[src/rtl/mem_access_stage.sv]
// ---------------------------------------------------------------------------
// mem_access_stage
//   Memory stage of the 5-stage pipeline (EX/MEM -> MEM/WB). Issues loads and
//   stores on a req/ack data bus, holds the upstream stages with `stall` while
//   an access is outstanding, and formats load data by size, offset and sign.
//   MEM/WB has no enable, so every stall cycle presents a bubble (control 0).
//
// Bus handshake: mem_req rises with mem_we/mem_addr/mem_be/mem_wdata and all of
//   them stay stable while mem_req=1. The slave completes the access with a
//   single-cycle mem_ack, and mem_rdata is valid in that cycle. mem_ack outside
//   an outstanding access is ignored. An access with no ack for TIMEOUT BUSY
//   cycles is abandoned (bus_err pulse, result retires as a bubble).
//
// Ports:
//   clock, reset            rising-edge clock, async active-low reset
//   valid_EX, control_EX    live flag and control byte from EX/MEM
//   alu_result, store_data  address (or non-memory result), store value
//   rd                      destination register
//   stall                   freeze PC, IF/ID, ID/EX, EX/MEM
//   d2, rd_MEM, control_MEM result, destination, control byte to MEM/WB
//   mem_*                   data-memory bus
//   misalign, bus_err       one-cycle error pulses
// ---------------------------------------------------------------------------
module mem_access_stage #(
    parameter int unsigned TIMEOUT = 16
) (
    input  logic        clock,
    input  logic        reset,
    input  logic        valid_EX,
    input  logic [7:0]  control_EX,
    input  logic [31:0] alu_result,
    input  logic [31:0] store_data,
    input  logic [4:0]  rd,
    output logic        stall,
    output logic [31:0] d2,
    output logic [4:0]  rd_MEM,
    output logic [7:0]  control_MEM,
    output logic        mem_req,
    output logic        mem_we,
    output logic [31:0] mem_addr,
    output logic [3:0]  mem_be,
    output logic [31:0] mem_wdata,
    input  logic        mem_ack,
    input  logic [31:0] mem_rdata,
    output logic        misalign,
    output logic        bus_err
);

    typedef enum logic [1:0] {
        S_IDLE = 2'd0,
        S_BUSY = 2'd1,
        S_DONE = 2'd2
    } state_t;

    localparam logic [7:0] TO_LAST = 8'(TIMEOUT - 1);

    state_t      state_q, state_d;
    logic [7:0]  cnt_q;
    logic        aborted_q;
    logic [31:0] load_buf;

    // Instruction decode. Both mem_read and mem_write set is a load.
    logic        is_load, is_store, mem_op, mis;
    logic [1:0]  size, off;
    logic        sz_byte, sz_half, sz_word;
    logic [3:0]  be_fmt;
    logic [31:0] wdata_fmt, load_fmt;
    logic [7:0]  lb;
    logic [15:0] lh;

    assign is_load  = control_EX[0];
    assign is_store = control_EX[1] & ~control_EX[0];
    assign mem_op   = valid_EX & (control_EX[0] | control_EX[1]);
    assign size     = control_EX[5:4];
    assign off      = alu_result[1:0];
    assign sz_byte  = (size == 2'b00);
    assign sz_half  = (size == 2'b01);
    assign sz_word  = size[1];          // 10 and 11 are both word
    assign mis      = (sz_half & off[0]) | (sz_word & (off != 2'b00));

    always_comb begin
        be_fmt    = 4'b0000;
        wdata_fmt = store_data;
        if (sz_byte) begin
            wdata_fmt = {4{store_data[7:0]}};
            be_fmt    = 4'b0001 << off;
        end else if (sz_half) begin
            wdata_fmt = {2{store_data[15:0]}};
            be_fmt    = off[1] ? 4'b1100 : 4'b0011;
        end else begin
            be_fmt    = 4'b1111;
        end
        // Reads are whole-word; lanes are picked on the way back.
        if (!is_store) be_fmt = 4'b0000;
    end

    always_comb begin
        case (off)
            2'd0:    lb = mem_rdata[7:0];
            2'd1:    lb = mem_rdata[15:8];
            2'd2:    lb = mem_rdata[23:16];
            default: lb = mem_rdata[31:24];
        endcase
        lh = off[1] ? mem_rdata[31:16] : mem_rdata[15:0];
        if (sz_byte)
            load_fmt = control_EX[6] ? {{24{lb[7]}}, lb} : {24'b0, lb};
        else if (sz_half)
            load_fmt = control_EX[6] ? {{16{lh[15]}}, lh} : {16'b0, lh};
        else
            load_fmt = mem_rdata;
    end

    // Next state and MEM/WB-facing outputs.
    always_comb begin
        state_d     = state_q;
        stall       = 1'b0;
        d2          = alu_result;
        rd_MEM      = rd;
        control_MEM = valid_EX ? control_EX : 8'h00;
        case (state_q)
            S_IDLE: begin
                if (mem_op) begin
                    control_MEM = 8'h00;
                    if (!mis) begin
                        stall   = 1'b1;
                        state_d = S_BUSY;
                    end
                end
            end
            S_BUSY: begin
                stall       = 1'b1;
                control_MEM = 8'h00;
                if (mem_ack || cnt_q == TO_LAST) state_d = S_DONE;
            end
            S_DONE: begin
                if (is_load) d2 = load_buf;
                control_MEM = aborted_q ? 8'h00 : control_EX;
                state_d     = S_IDLE;
            end
            default: state_d = S_IDLE;
        endcase
    end

    always_ff @(posedge clock or negedge reset) begin
        if (!reset) state_q <= S_IDLE;
        else        state_q <= state_d;
    end

    // Bus registers, timeout counter, capture buffer and error pulses.
    always_ff @(posedge clock or negedge reset) begin
        if (!reset) begin
            mem_req   <= 1'b0;
            mem_we    <= 1'b0;
            mem_addr  <= 32'h0;
            mem_be    <= 4'h0;
            mem_wdata <= 32'h0;
            load_buf  <= 32'h0;
            cnt_q     <= 8'h0;
            aborted_q <= 1'b0;
            misalign  <= 1'b0;
            bus_err   <= 1'b0;
        end else begin
            misalign <= 1'b0;
            bus_err  <= 1'b0;
            case (state_q)
                S_IDLE: begin
                    if (mem_op && !mis) begin
                        mem_req   <= 1'b1;
                        mem_we    <= is_store;
                        mem_addr  <= {alu_result[31:2], 2'b00};
                        mem_be    <= be_fmt;
                        mem_wdata <= wdata_fmt;
                        cnt_q     <= 8'h0;
                        aborted_q <= 1'b0;
                    end else if (mem_op) begin
                        misalign  <= 1'b1;
                    end
                end
                S_BUSY: begin
                    // Ack takes priority over a timeout in the same cycle.
                    if (mem_ack) begin
                        load_buf <= load_fmt;
                        mem_req  <= 1'b0;
                        mem_be   <= 4'h0;
                    end else if (cnt_q == TO_LAST) begin
                        mem_req   <= 1'b0;
                        bus_err   <= 1'b1;
                        aborted_q <= 1'b1;
                    end else begin
                        cnt_q <= cnt_q + 8'd1;
                    end
                end
                default: ;
            endcase
        end
    end

endmodule

[config.mk]
export PLATFORM = ihp-sg13g2
export DESIGN_NAME = mem_access_stage
export DESIGN_NICKNAME = d
export VERILOG_FILES = /design/src/rtl/mem_access_stage.sv
export SDC_FILE = /design/constraint.sdc
export NUM_CORES = 1
export LEC_CHECK = 0
export ABC_AREA = 1
export ABC_CLOCK_PERIOD_IN_PS = 1550
export BUFFER_PORTS_ARGS = -buffer_cell sg13g2_buf_2
export CORE_MARGIN = 25
export CORE_UTILIZATION = 50
export DETAILED_ROUTE_END_ITERATION = 8
export MAX_ROUTING_LAYER = Metal4
export PLACE_DENSITY_LB_ADDON = 0.1
export SYNTH_ARGS = -nofsm -noshare
export SYNTH_HDL_FRONTEND = slang
export SYNTH_SLANG_ARGS = --single-unit
[constraint.sdc]
create_clock -name clock -period 1.55 [get_ports clock]
set_clock_uncertainty 0.2 [all_clocks]
set_input_delay 0.155 -clock clock [delete_from_list [all_inputs] [get_ports clock]]
set_output_delay 0.155 -clock clock [all_outputs]
set_load 0.05 [all_outputs]
==> results of run 1 <==
## report_power, final
part	internal, W	switching (W)
Clock	0.00308	0.00124
Sequential	0.00524	0.000428
Combinational	0.00119	0.00207
Total	0.00951	0.00374
## what timing repair did
action | in CTS | in global routing
setup buffers | 3 | 13
resized for setup | 92 | 68
hold endpoints to repair | 116 | 0
hold buffers | 108 | 0
pin swaps | 4 | 13
endpoints found under the setup margin | 38 | 59
## cells in the mapped netlist, types with 6 or more instances
cell	n
a21oi_1	115
dfrbpq_1	113
nand2_1	104
nor2_1	91
inv_1	74
o21ai_1	70
buf_1	27
a21o_1	16
a22oi_1	14
mux2_1	13
buf_4	11
nor2b_1	11
nand3_1	9
a221oi_1	7
buf_2	7
buf_8	6
nor2_2	6
nor3_1	6
## per-stage QoR
step / std cells / cell area (um2) / setup TNS (ns)
2_1_floorplan: 716 / 10800 / 0
3_3_place_gp: 986 / 13100 / 0
3_5_place_dp: 986 / 13100 / 0
4_1_cts: 1161 / 17000 / -0.0224
5_1_grt: 1174 / 17600 / -2.90
6_report: 1174 / 17600 / -0.779
## registers in the layout (all words and copies together) (netlist names)
name and flops:
mem_be 4, mem_req 1, aborted_q 1, mem_we 1, misalign 1, state_q 2
mem_addr 30, mem_wdata 32, bus_err 1, load_buf 32, cnt_q 8
## cells by family after synthesis
logic type / Yosys count / synth area share, %
AO/OA/AOI/OAI: 222 / 19.9
multiplexers: 13 / 2.19
flip-flops: 113 / 51.5
buffers and inverters: 128 / 9.20
other: 1 / 0.0675
AND/OR/NAND/NOR: 238 / 17.2
## routing by layer
layer | GRT usage [%] | up-vias | part of all wire [%]
Metal5 | - | - | 0
Metal3 | 18.9 | 297 | 42
Metal2 | 30.2 | 3370 | 51
Metal1 | - | 3351 | -
Metal4 | 0.991 | 0 | 6.2
## how the worst max path moves through the flow
| stage | start | endpoint | slack, ns |
|---|---|---|---|
| floorplan | control_EX[5] | mem_req | 0.15 |
| global placement | control_EX[0] | d2[8] | 0.10 |
| detailed placement | state_q[1] | d2[8] | 0.05 |
| CTS | state_q[0] | d2[8] | -0.01 |
| global route | state_q[1] | d2[16] | -0.14 |
| finish | state_q[0] | d2[16] | -0.07 |
## cell usage in the layout (no fill, tap or decap), types with 6 or more instances in the layout
cell / instances
a21oi_1: 88
buf_8: 83
nor2b_1: 8
o21ai_1: 70
nand3_1: 9
nand2_1: 104
a21oi_2: 27
buf_1: 80
a221oi_1: 7
nor3_1: 6
buf_2: 196
nor2_2: 34
buf_4: 8
a22oi_1: 14
buf_16: 19
mux2_1: 13
dfrbpq_1: 111
nor2_1: 63
dlygate4sd3_1: 108
inv_1: 88
a21o_1: 16
## worst max-delay path: cells and delay by family, from the launching register on
| kind | cells | cell delay [ns] |
|---|---|---|
| DFF | 1 | 0.19 |
| and+or+nand+nor | 1 | 0.16 |
| buffers and inverters | 4 | 0.46 |
| AOI/OAI and AO/OA | 1 | 0.09 |
## cell type report
class / instances / area [um2] / area share, %
multi-input combinational: 473 / 4470 / 25.4
clock inverter: 15 / 81.6 / 0.464
clock buffer: 49 / 1500 / 8.55
inverter: 77 / 430 / 2.44
sequential: 113 / 5540 / 31.5
timing repair buffer: 445 / 5550 / 31.6
tie: 2 / 14.5 / 0.0825
==> key figures, run 1 <==
Placement
  – HPWL after DPL: 25200 um
  – Port Buffer Count: 218
  – DP Worst Slack: 0.0519 ns
  – Routability Congestion: 0.780

Setup path
  – Worst stage delay on the critical path: 0.19 ns
  – Critical Path Slowest Stage Cell: dfrbpq_2
  – Crit start category: register
  – Critical path class: reg -> out
  – RR Startpoint: state_q[1]
  – R2R setup slack: 0.08 ns
  – Cells along the critical path: nand3b_1, buf_8, buf_8, buf_8, a21oi_1, buf_4
  – Crit path DAT: 1.26 ns
  – Crit path capture type: output port
  – Most frequent CP cell: buf_8
  – Req. time, crit path: 1.19 ns
  – Critical path peak fanout: 8
  – RR Endpoint: mem_addr[17]
  – R2r worst-path depth: 8

Clock network
  – Root buffer cell: buf_8
  – TritonCTS clock tree: done
  – TritonCTS buffer count: 49
  – Htree depth: 5
  – Worst-path clk slew: 0.02 ns
  – CTS Sinks: 113
  – Worst skew pair latency: 0.36 ns
  – Maximum clock path buffer count: 3

STA
  – Final hold vios: 2
  – Max frequency: 0.618 GHz
  – Final period util: 104%
  – Slew Limit Fails: 0
  – Worst Tran Pin Value: 0.267 ns
  – Min Hold Slack: -0.0317 ns
  – Max-slew headroom: 89.4%
  – Setup WS post-layout: -0.0677 ns
  – Pins over their fanout limit: 1
  – Final setup viols: 26
  – RSZ-0062 raised after global routing: true
  – Min cycle time layout: 1.62 ns

GRT
  – Largest net degree at the start of global routing: 17
  – Vias in the first global route: 7067
  – GRT Util Overall: 16.9%
  – Initial antenna violation count: 0
  – First-pass GRT wire length: 53100 um
  – GRT overflow: 0

Synthesis
  – Yosys warning count: 1
  – Seq/Total Area, Yosys: 51.5%
  – Yosys top cell by area: dfrbpq_1
  – Synth top area cells: dfrbpq_1, a21oi_1, nand2_1
  – Library cells used by synthesis: 25
  – Yosys reg bits: 113
  – Post-Syn Area: 10700 um2
  – Syn Area/Cell: 15.0 um2
  – Top cell type's share of synthesized area: 51.5%
  – Syn Inst Count: 715
  – Ys flop type: dfrbpq_1

Flow run
  – Max_cap viols: 0

Routing
  – Drt via density: 5.98
  – Routed wire length: 37600 um
  – WL Metal3: 15900 um
  – Starting DRT DRC Count: 436
  – Detailed-route via count: 7018
  – WL per Instance: 32.0 um
  – Metal4 WL: 2320 um
  – Wl on Metal2: 19300 um
  – DRC: 0
  – 1st-pass router iterations: 5
  – Final ANT Viol Nets: 0

Finish
  – Area grow syn2layout: 63.8%
  – Net count, final: 1274
  – Fill cell count: 696
  – Post-layout util: 84.0%
  – # diodes: 0
  – Fraction of layout cells with a size suffix above 1: 32.6%

Worst hold path
  – Hold Startpoint: control_EX[5]
  – Worst Hold End: mem_be[3]
  – Worst hold path class: in -> reg
  – Hold path depth: 5

Floorplan
  – Core area: 21000 um2
  – Row count: 38
  – Well tap count: 0
  – Die area: 38700 um2
  – Die Ht: 197 um
  – Die W: 197 um
  – Initial core utilization: 51.3%
  – I/O pins: 231

Power
  – PD cells: 753 nW/um2
  – Power, Total: 0.0133 W
  – Peak supply drop: 7.66 mV
  – Leak Pwr: 418 nW

Outcome
  – Failing checks: hold timing, fanout limit, setup timing
  – Outcome: finished with violations
(Power assumes the default switching activity.)
==> inputs of run 2 (changes only) <==
- ABC_AREA: 1 -> unset
==> key figures, run 2 <==
Clock network
  – Worst skew pair latency: 0.36 ns (about the same)
  – Maximum clock path buffer count: 3 (unchanged)
  – CTS Sinks: 113 (unchanged)
  – Htree depth: 5 (unchanged)
  – TritonCTS buffer count: 49 (unchanged)
  – Worst-path clk slew: 0.02 ns (about the same)
  – TritonCTS clock tree: done
  – Root buffer cell: buf_8

Synthesis
  – Ys flop type: dfrbpq_1
  – Post-Syn Area: 11000 um2 (+1.9%)
  – Most frequent cell after synthesis: dfrbpq_1
  – Yosys reg bits: 113 (unchanged)
  – Yosys warning count: 1 (unchanged)
  – Top cell type's share of synthesized area: 50.5% (-0.97 points)
  – Library cells used by synthesis: 32 (+28%)
  – Yosys top cell by area: dfrbpq_1
  – Syn Inst Count: 570 (-20%)
  – Syn Area/Cell: 19.2 um2 (+28%)
  – Seq/Total Area, Yosys: 50.5% (-0.97 points)
  – Synth top area cells: dfrbpq_1, mux2_1, nand3_1
  – Commonest cells post-synth: dfrbpq_1, mux2_1, nand2_1

Setup path
  – Worst stage delay on the critical path: 0.18 ns (about the same)
  – Cells along the critical path: nand3b_1, buf_8, buf_16, buf_8, o21ai_1, buf_4
  – Buf+Inv Stages, Crit Path: 4 (unchanged)
  – Critical path class: reg -> out
  – Crit path DAT: 1.32 ns (+0.06 ns)
  – Most frequent CP cell: buf_8
  – Crit path capture type: output port
  – Critical Path Slowest Stage Cell: dfrbpq_2
  – R2R setup slack: 0.06 ns (-0.02 ns)
  – Cell family with most CP delay: buffers and inverters
  – Crit start category: register
  – Critical path peak fanout: 8 (unchanged)
  – Req. time, crit path: 1.19 ns (about the same)

Finish
  – Most frequent cells in the layout: buf_2, dfrbpq_1, dlygate4sd3_1
  – Largest regs: load_buf (32), mem_wdata (32), mem_addr (30)
  – # diodes: 0 (unchanged)
  – Commonest non-fill, non-tap cell in the layout: buf_2
  – Non-Filler Instances: 1018 (-13%)
  – Area grow syn2layout: 57.7%
  – Fraction of layout cells with a size suffix above 1: 32.4% (-0.21 points)
  – Net count, final: 1118 (-12%)
  – Post-layout util: 81.6% (-2.3 points)

Floorplan
  – Core area: 21200 um2 (+0.99%)
  – Die W: 198 um (+0.71%)
  – I/O pins: 231 (unchanged)
  – Die area: 39200 um2 (+1.4%)
  – Die Ht: 198 um (+0.71%)
  – Well tap count: 0 (unchanged)
  – Initial core utilization: 51.7% (+0.48 points)
  – Row count: 38 (unchanged)

Outcome
  – Outcome: finished with violations
  – Failing checks: fanout limit, setup timing

Routing
  – DRC: 0 (unchanged)
  – Drt via density: 6.08 (+1.7%)
  – WL per Instance: 34.3 um (+7.2%)
  – Detailed-route via count: 6186 (-12%)
  – WL Metal3: 14000 um (-12%)
  – Final ANT Viol Nets: 0 (unchanged)
  – Wl on Metal2: 19600 um (+1.2%)
  – Starting DRT DRC Count: 428 (-1.8%)
  – Routed wire length: 34900 um (-7.0%)
  – Metal4 WL: 1370 um (-41%)
  – 1st-pass router iterations: 4 (-1)

GRT
  – Vias in the first global route: 6265 (-11%)
  – Largest net degree at the start of global routing: 17 (unchanged)
  – First-pass GRT wire length: 50100 um (-5.7%)
  – Initial antenna violation count: 0 (unchanged)
  – GRT overflow: 0 (unchanged)
  – GRT Util Overall: 15.8% (-1.1 points)

STA
  – Pins over their fanout limit: 1 (unchanged)
  – Final period util: 108% (+3.4 points)
  – Final hold vios: 0 (-2)
  – Min cycle time layout: 1.67 ns (+0.0534 ns)
  – Slew Limit Fails: 0 (unchanged)
  – Final setup viols: 35 (+35%)
  – Worst Tran Pin Value: 0.291 ns (+0.0241 ns)
  – Setup WS post-layout: -0.121 ns (-0.0534 ns)
  – Max frequency: 0.598 GHz (-3.2%)
  – Max-slew headroom: 88.4% (-0.96 points)
  – RSZ-0062 raised after global routing: true

Placement
  – Routability Congestion: 0.770 (-1.3%)
  – Port Buffer Count: 218 (unchanged)
  – DP Worst Slack: 0.0449 ns (-0.00693 ns)
  – DP Cell Count: 824 (-16%)
  – HPWL after DPL: 23700 um (-5.9%)

Power
  – PD cells: 752 nW/um2 (-0.19%)
  – Peak supply drop: 12.2 mV (+59%)
  – Leak Pwr: 446 nW (+6.8%)

Flow run
  – Max_cap viols: 0 (unchanged)

Worst hold path
  – Worst hold path class: in -> reg
-- run 2: cell count changes after synthesis, sizes merged, moves of 38 or more --
cell,before,now
mux2,13,104
nand2,109,50
nor2,97,10
inv,77,27
o21ai,70,32
a21oi,115,21
-- run 2: routing by layer --
metal | global-route usage [%] | part of all wire, %
Metal3 | 16.1 | 40
Metal5 | - | 0
Metal2 | 30.9 | 56
Metal4 | 0.373 | 3.9
-- run 2: power breakdown --
part	internal, W	switching (W)
Sequential	0.00515	0.000327
Clock	0.00308	0.00124
Combinational	0.00125	0.00194
-- run 2: final cells by class --
type                    instances  area, um2
inverters                      27        147
flip-flops and latches        113       5540
repair buffers                437       5310
clock buffers                  49       1500
clock inverters                15       81.6
fillers                       726       3890
multi-input cells             375       4690
tie cells                       2       14.5
-- run 2: final timing paths --
| check | start | endpoint | cells after the start |
|---|---|---|---|
| max reg2reg | state_q[0] | mem_addr[13] | 7 |
| max | state_q[0] | d2[2] | 6 |
| max in group asynchronous | reset | mem_be[0] | 4 |
| min in group asynchronous | reset | cnt_q[0] | 2 |
| min | alu_result[0] | load_buf[7] | 4 |
| min reg2reg | mem_req | mem_req | 2 |
-- run 2: kinds of logic (layout without fill, tap and decap cells) --
family / count (synthesis) / after routing / synth area share [%]
flops: 113 / 113 / 50.5
other cells: 1 / 2 / 0.0663
mux: 110 / 110 / 19.3
compound gates: 102 / 102 / 9.77
xor+xnor: 2 / 2 / 0.265
buf+inv: 81 / 528 / 7.04
simple gates: 161 / 161 / 13.0
-- run 2: metrics by stage --
stage | hold WS [ns] | setup TNS [ns] | total power, W | area (um2)
2_1_floorplan | 0.0520 | 0 | 0.00733 | 11000
3_3_place_gp | 0.0845 | 0 | 0.00824 | 13100
3_5_place_dp | 0.0927 | 0 | 0.00829 | 13100
4_1_cts | 0.000350 | -1.56 | 0.0129 | 17000
5_1_grt | 0.0265 | -4.40 | 0.0134 | 17300
6_report | 0.0138 | -1.78 | 0.0130 | 17300
-- run 2: repair_timing --
item / in CTS / in global routing
pin swaps: 5 / 12
hold buffers: 108 / 0
setup buffers: 12 / 11
endpoints found under the hold margin: 121 / 0
setup endpoints to repair: 38 / 102
resized for setup: 73 / 37
-- run 2: worst min-delay path, delay by kind of cell --
kind / cells / cell delay [ns]
buf+inv: 1 / 0.09
simple gates: 1 / 0.05
compound gates: 1 / 0.05
mux: 1 / 0.18
==> inputs of run 3 (changes only) <==
- ABC_CLOCK_PERIOD_IN_PS: 1550 -> 2200
- clock period: 1.55 -> 2.2 ns (I/O delays scaled with it)
==> key figures, run 3 (synthesis gave the netlist of run 2 again) <==
Outcome
  – Outcome: finished with violations
  – Failing checks: fanout limit

Power
  – Peak supply drop: 7.66 mV (-37%)
  – PD cells: 554 nW/um2 (-26%)
  – Leak Pwr: 481 nW (+7.8%)

STA
  – Min cycle time layout: 2.03 ns
  – Worst Tran Pin Value: 0.413 ns (+0.122 ns)
  – Max-slew headroom: 83.5% (-4.9 points)
  – Final hold vios: 0 (unchanged)
  – Final period util: 92.1%
  – Setup WS post-layout: 0.174 ns (+0.295 ns)
  – Setup TNS: 0 ns (+1.78 ns)
  – RSZ-0062 raised after global routing: false
  – Max frequency: 0.494 GHz
  – Pins over their fanout limit: 1 (unchanged)
  – Final setup viols: 0 (-100%)
  – Slew Limit Fails: 0 (unchanged)

Flow run
  – Max_cap viols: 0 (unchanged)

Clock network
  – Worst-path clk slew: 0.02 ns (about the same)
  – Root buffer cell: buf_8
  – Setup Buffers After CTS: 0 (-12)
  – Htree depth: 5 (unchanged)
  – CTS Sinks: 113 (unchanged)
  – Maximum clock path buffer count: 3 (unchanged)
  – TritonCTS clock tree: done
  – TritonCTS buffer count: 49 (unchanged)
  – Worst skew pair latency: 0.36 ns (about the same)

Floorplan
  – Die W: 198 um (unchanged)
  – Initial core utilization: 51.7% (unchanged)
  – Die Ht: 198 um (unchanged)
  – Die area: 39200 um2 (unchanged)
  – Well tap count: 0 (unchanged)
  – Row count: 38 (unchanged)
  – Core area: 21200 um2 (unchanged)
  – I/O pins: 231 (unchanged)

GRT
  – Initial antenna violation count: 0 (unchanged)
  – Vias in the first global route: 6161 (-1.7%)
  – GR Layer Usage Metal4: 0.0113% (-0.36 points)
  – Largest net degree at the start of global routing: 17 (unchanged)
  – GRT Util Overall: 14.9% (-0.93 points)
  – Gr busiest metal: Metal2
  – First-pass GRT wire length: 46900 um (-6.4%)
  – Metal3 Usage GRT: 15.9% (-0.13 points)
  – GRT overflow: 0 (unchanged)
  – Metal2 Use GR: 28.4% (-2.5 points)

Setup path
  – Most frequent CP cell: buf_1
  – Crit path DAT: 2.07 ns (+0.75 ns)
  – R2R setup slack: 0.35 ns (+0.29 ns)
  – Critical path class: in -> reg
  – RR Startpoint: state_q[0]
  – Req. time, crit path: 2.24 ns (+1.05 ns)
  – Crit start category: input pin
  – R2r worst-path depth: 7 (unchanged)
  – Crit path capture type: register
  – RR Endpoint: load_buf[6]
  – Cells along the critical path: dlygate4sd3_1, buf_2, buf_1, buf_1, buf_1, nor2b_1, o21ai_1, a21o_1, a22oi_1, dlygate4sd3_1
  – Critical path peak fanout: 8 (unchanged)
  – Critical Path Slowest Stage Cell: dlygate4sd3_1
  – Worst stage delay on the critical path: 0.38 ns (+0.20 ns)
  – CP startpoint: alu_result[1]
  – Worst setup path endpoint: load_buf[3]

Routing
  – WL per Instance: 32.5 um (-5.3%)
  – Final ANT Viol Nets: 0 (unchanged)
  – Detailed-route via count: 5779 (-6.6%)
  – 1st-pass router iterations: 4 (unchanged)
  – Starting DRT DRC Count: 394 (-7.9%)
  – Routed wire length: 31800 um (-9.1%)
  – Drt via density: 5.91 (-2.8%)
  – DRC: 0 (unchanged)

Placement
  – HPWL after DPL: 23200 um (-2.2%)
  – Port Buffer Count: 218 (unchanged)
  – Routability Congestion: 0.769 (about the same)
  – Area after DPL: 12800 um2 (-1.8%)
  – DP Worst Slack: 0.411 ns (+0.366 ns)

Finish
  – Commonest non-fill, non-tap cell in the layout: buf_2
  – Fraction of layout cells with a size suffix above 1: 28.6% (-3.8 points)
  – Post-layout util: 76.6% (-5.0 points)
  – Net count, final: 1078 (-3.6%)
  – Area grow syn2layout: 48.0%
  – Post-layout instance area: 16200 um2 (-6.2%)
  – # diodes: 0 (unchanged)
  – Largest regs: load_buf (32), mem_wdata (32), mem_addr (30)
  – Most frequent cells in the layout: buf_2, dfrbpq_1, dlygate4sd3_1

Worst hold path
  – Hold path depth: 3 (-1)
  – Worst hold path class: in -> reg
==> run 3: cell types whose count changed in the layout (fill, tap and decap cells not counted), moves of 3 or more <==
cell     delta
buf_1       -8
buf_16      -3
nor2b_2     -6
buf_8      -30
buf_2      +24
buf_4      -25
nor2b_1     +6
==> run 3: worst min path at each step <==
stage | from | to | slack [ns]
floorplan | load_buf[3] | load_buf[3] | 0.08
global placement | mem_be[0] | mem_be[0] | 0.09
detailed placement | mem_be[1] | mem_be[1] | 0.09
CTS | control_EX[1] | mem_be[0] | 0.002
global route | control_EX[1] | mem_be[0] | 0.007
finish | control_EX[1] | mem_we | 0.02
==> run 3: worst max-delay path, delay by kind of cell <==
kind	cells	cell delay, ns
AO/OA/AOI/OAI	3	0.32
buffers and inverters	6	1.43
AND/OR/NAND/NOR	1	0.09
==> run 3: cell type report <==
class	instances	area (um2)
tie	2	14.5
inverter	27	147
multi-input combinational	375	4640
timing repair buffer	397	4290
clock buffer	49	1500
clock inverter	15	81.6
sequential	113	5540
fill	810	4950
==> run 3: repair_timing <==
action	4_1_cts	5_1_grt
hold endpoints to repair	108	0
resized for setup	0	0
hold buffers	110	0
==> run 3: per-stage QoR <==
step	total power, W	hold WS, ns	instances
floorplan	0.00516	0.0797	571
global placement	0.00579	0.0881	804
detailed placement	0.00582	0.0864	804
CTS	0.00899	0.00193	978
global route	0.00929	0.00744	978
finish	0.00899	0.0220	978
==> run 3: metal layers <==
layer | wire length [um] | part of all wire [%]
Metal3 | 13300 | 42
Metal2 | 17500 | 55
Metal5 | 0 | 0
Metal4 | 1030 | 3.2
==> run 3: where the power goes <==
group | internal [W] | switching (W)
registers | 0.00363 | 0.000224
logic | 0.000807 | 0.00130
clock network | 0.00217 | 0.000853
total | 0.00661 | 0.00238
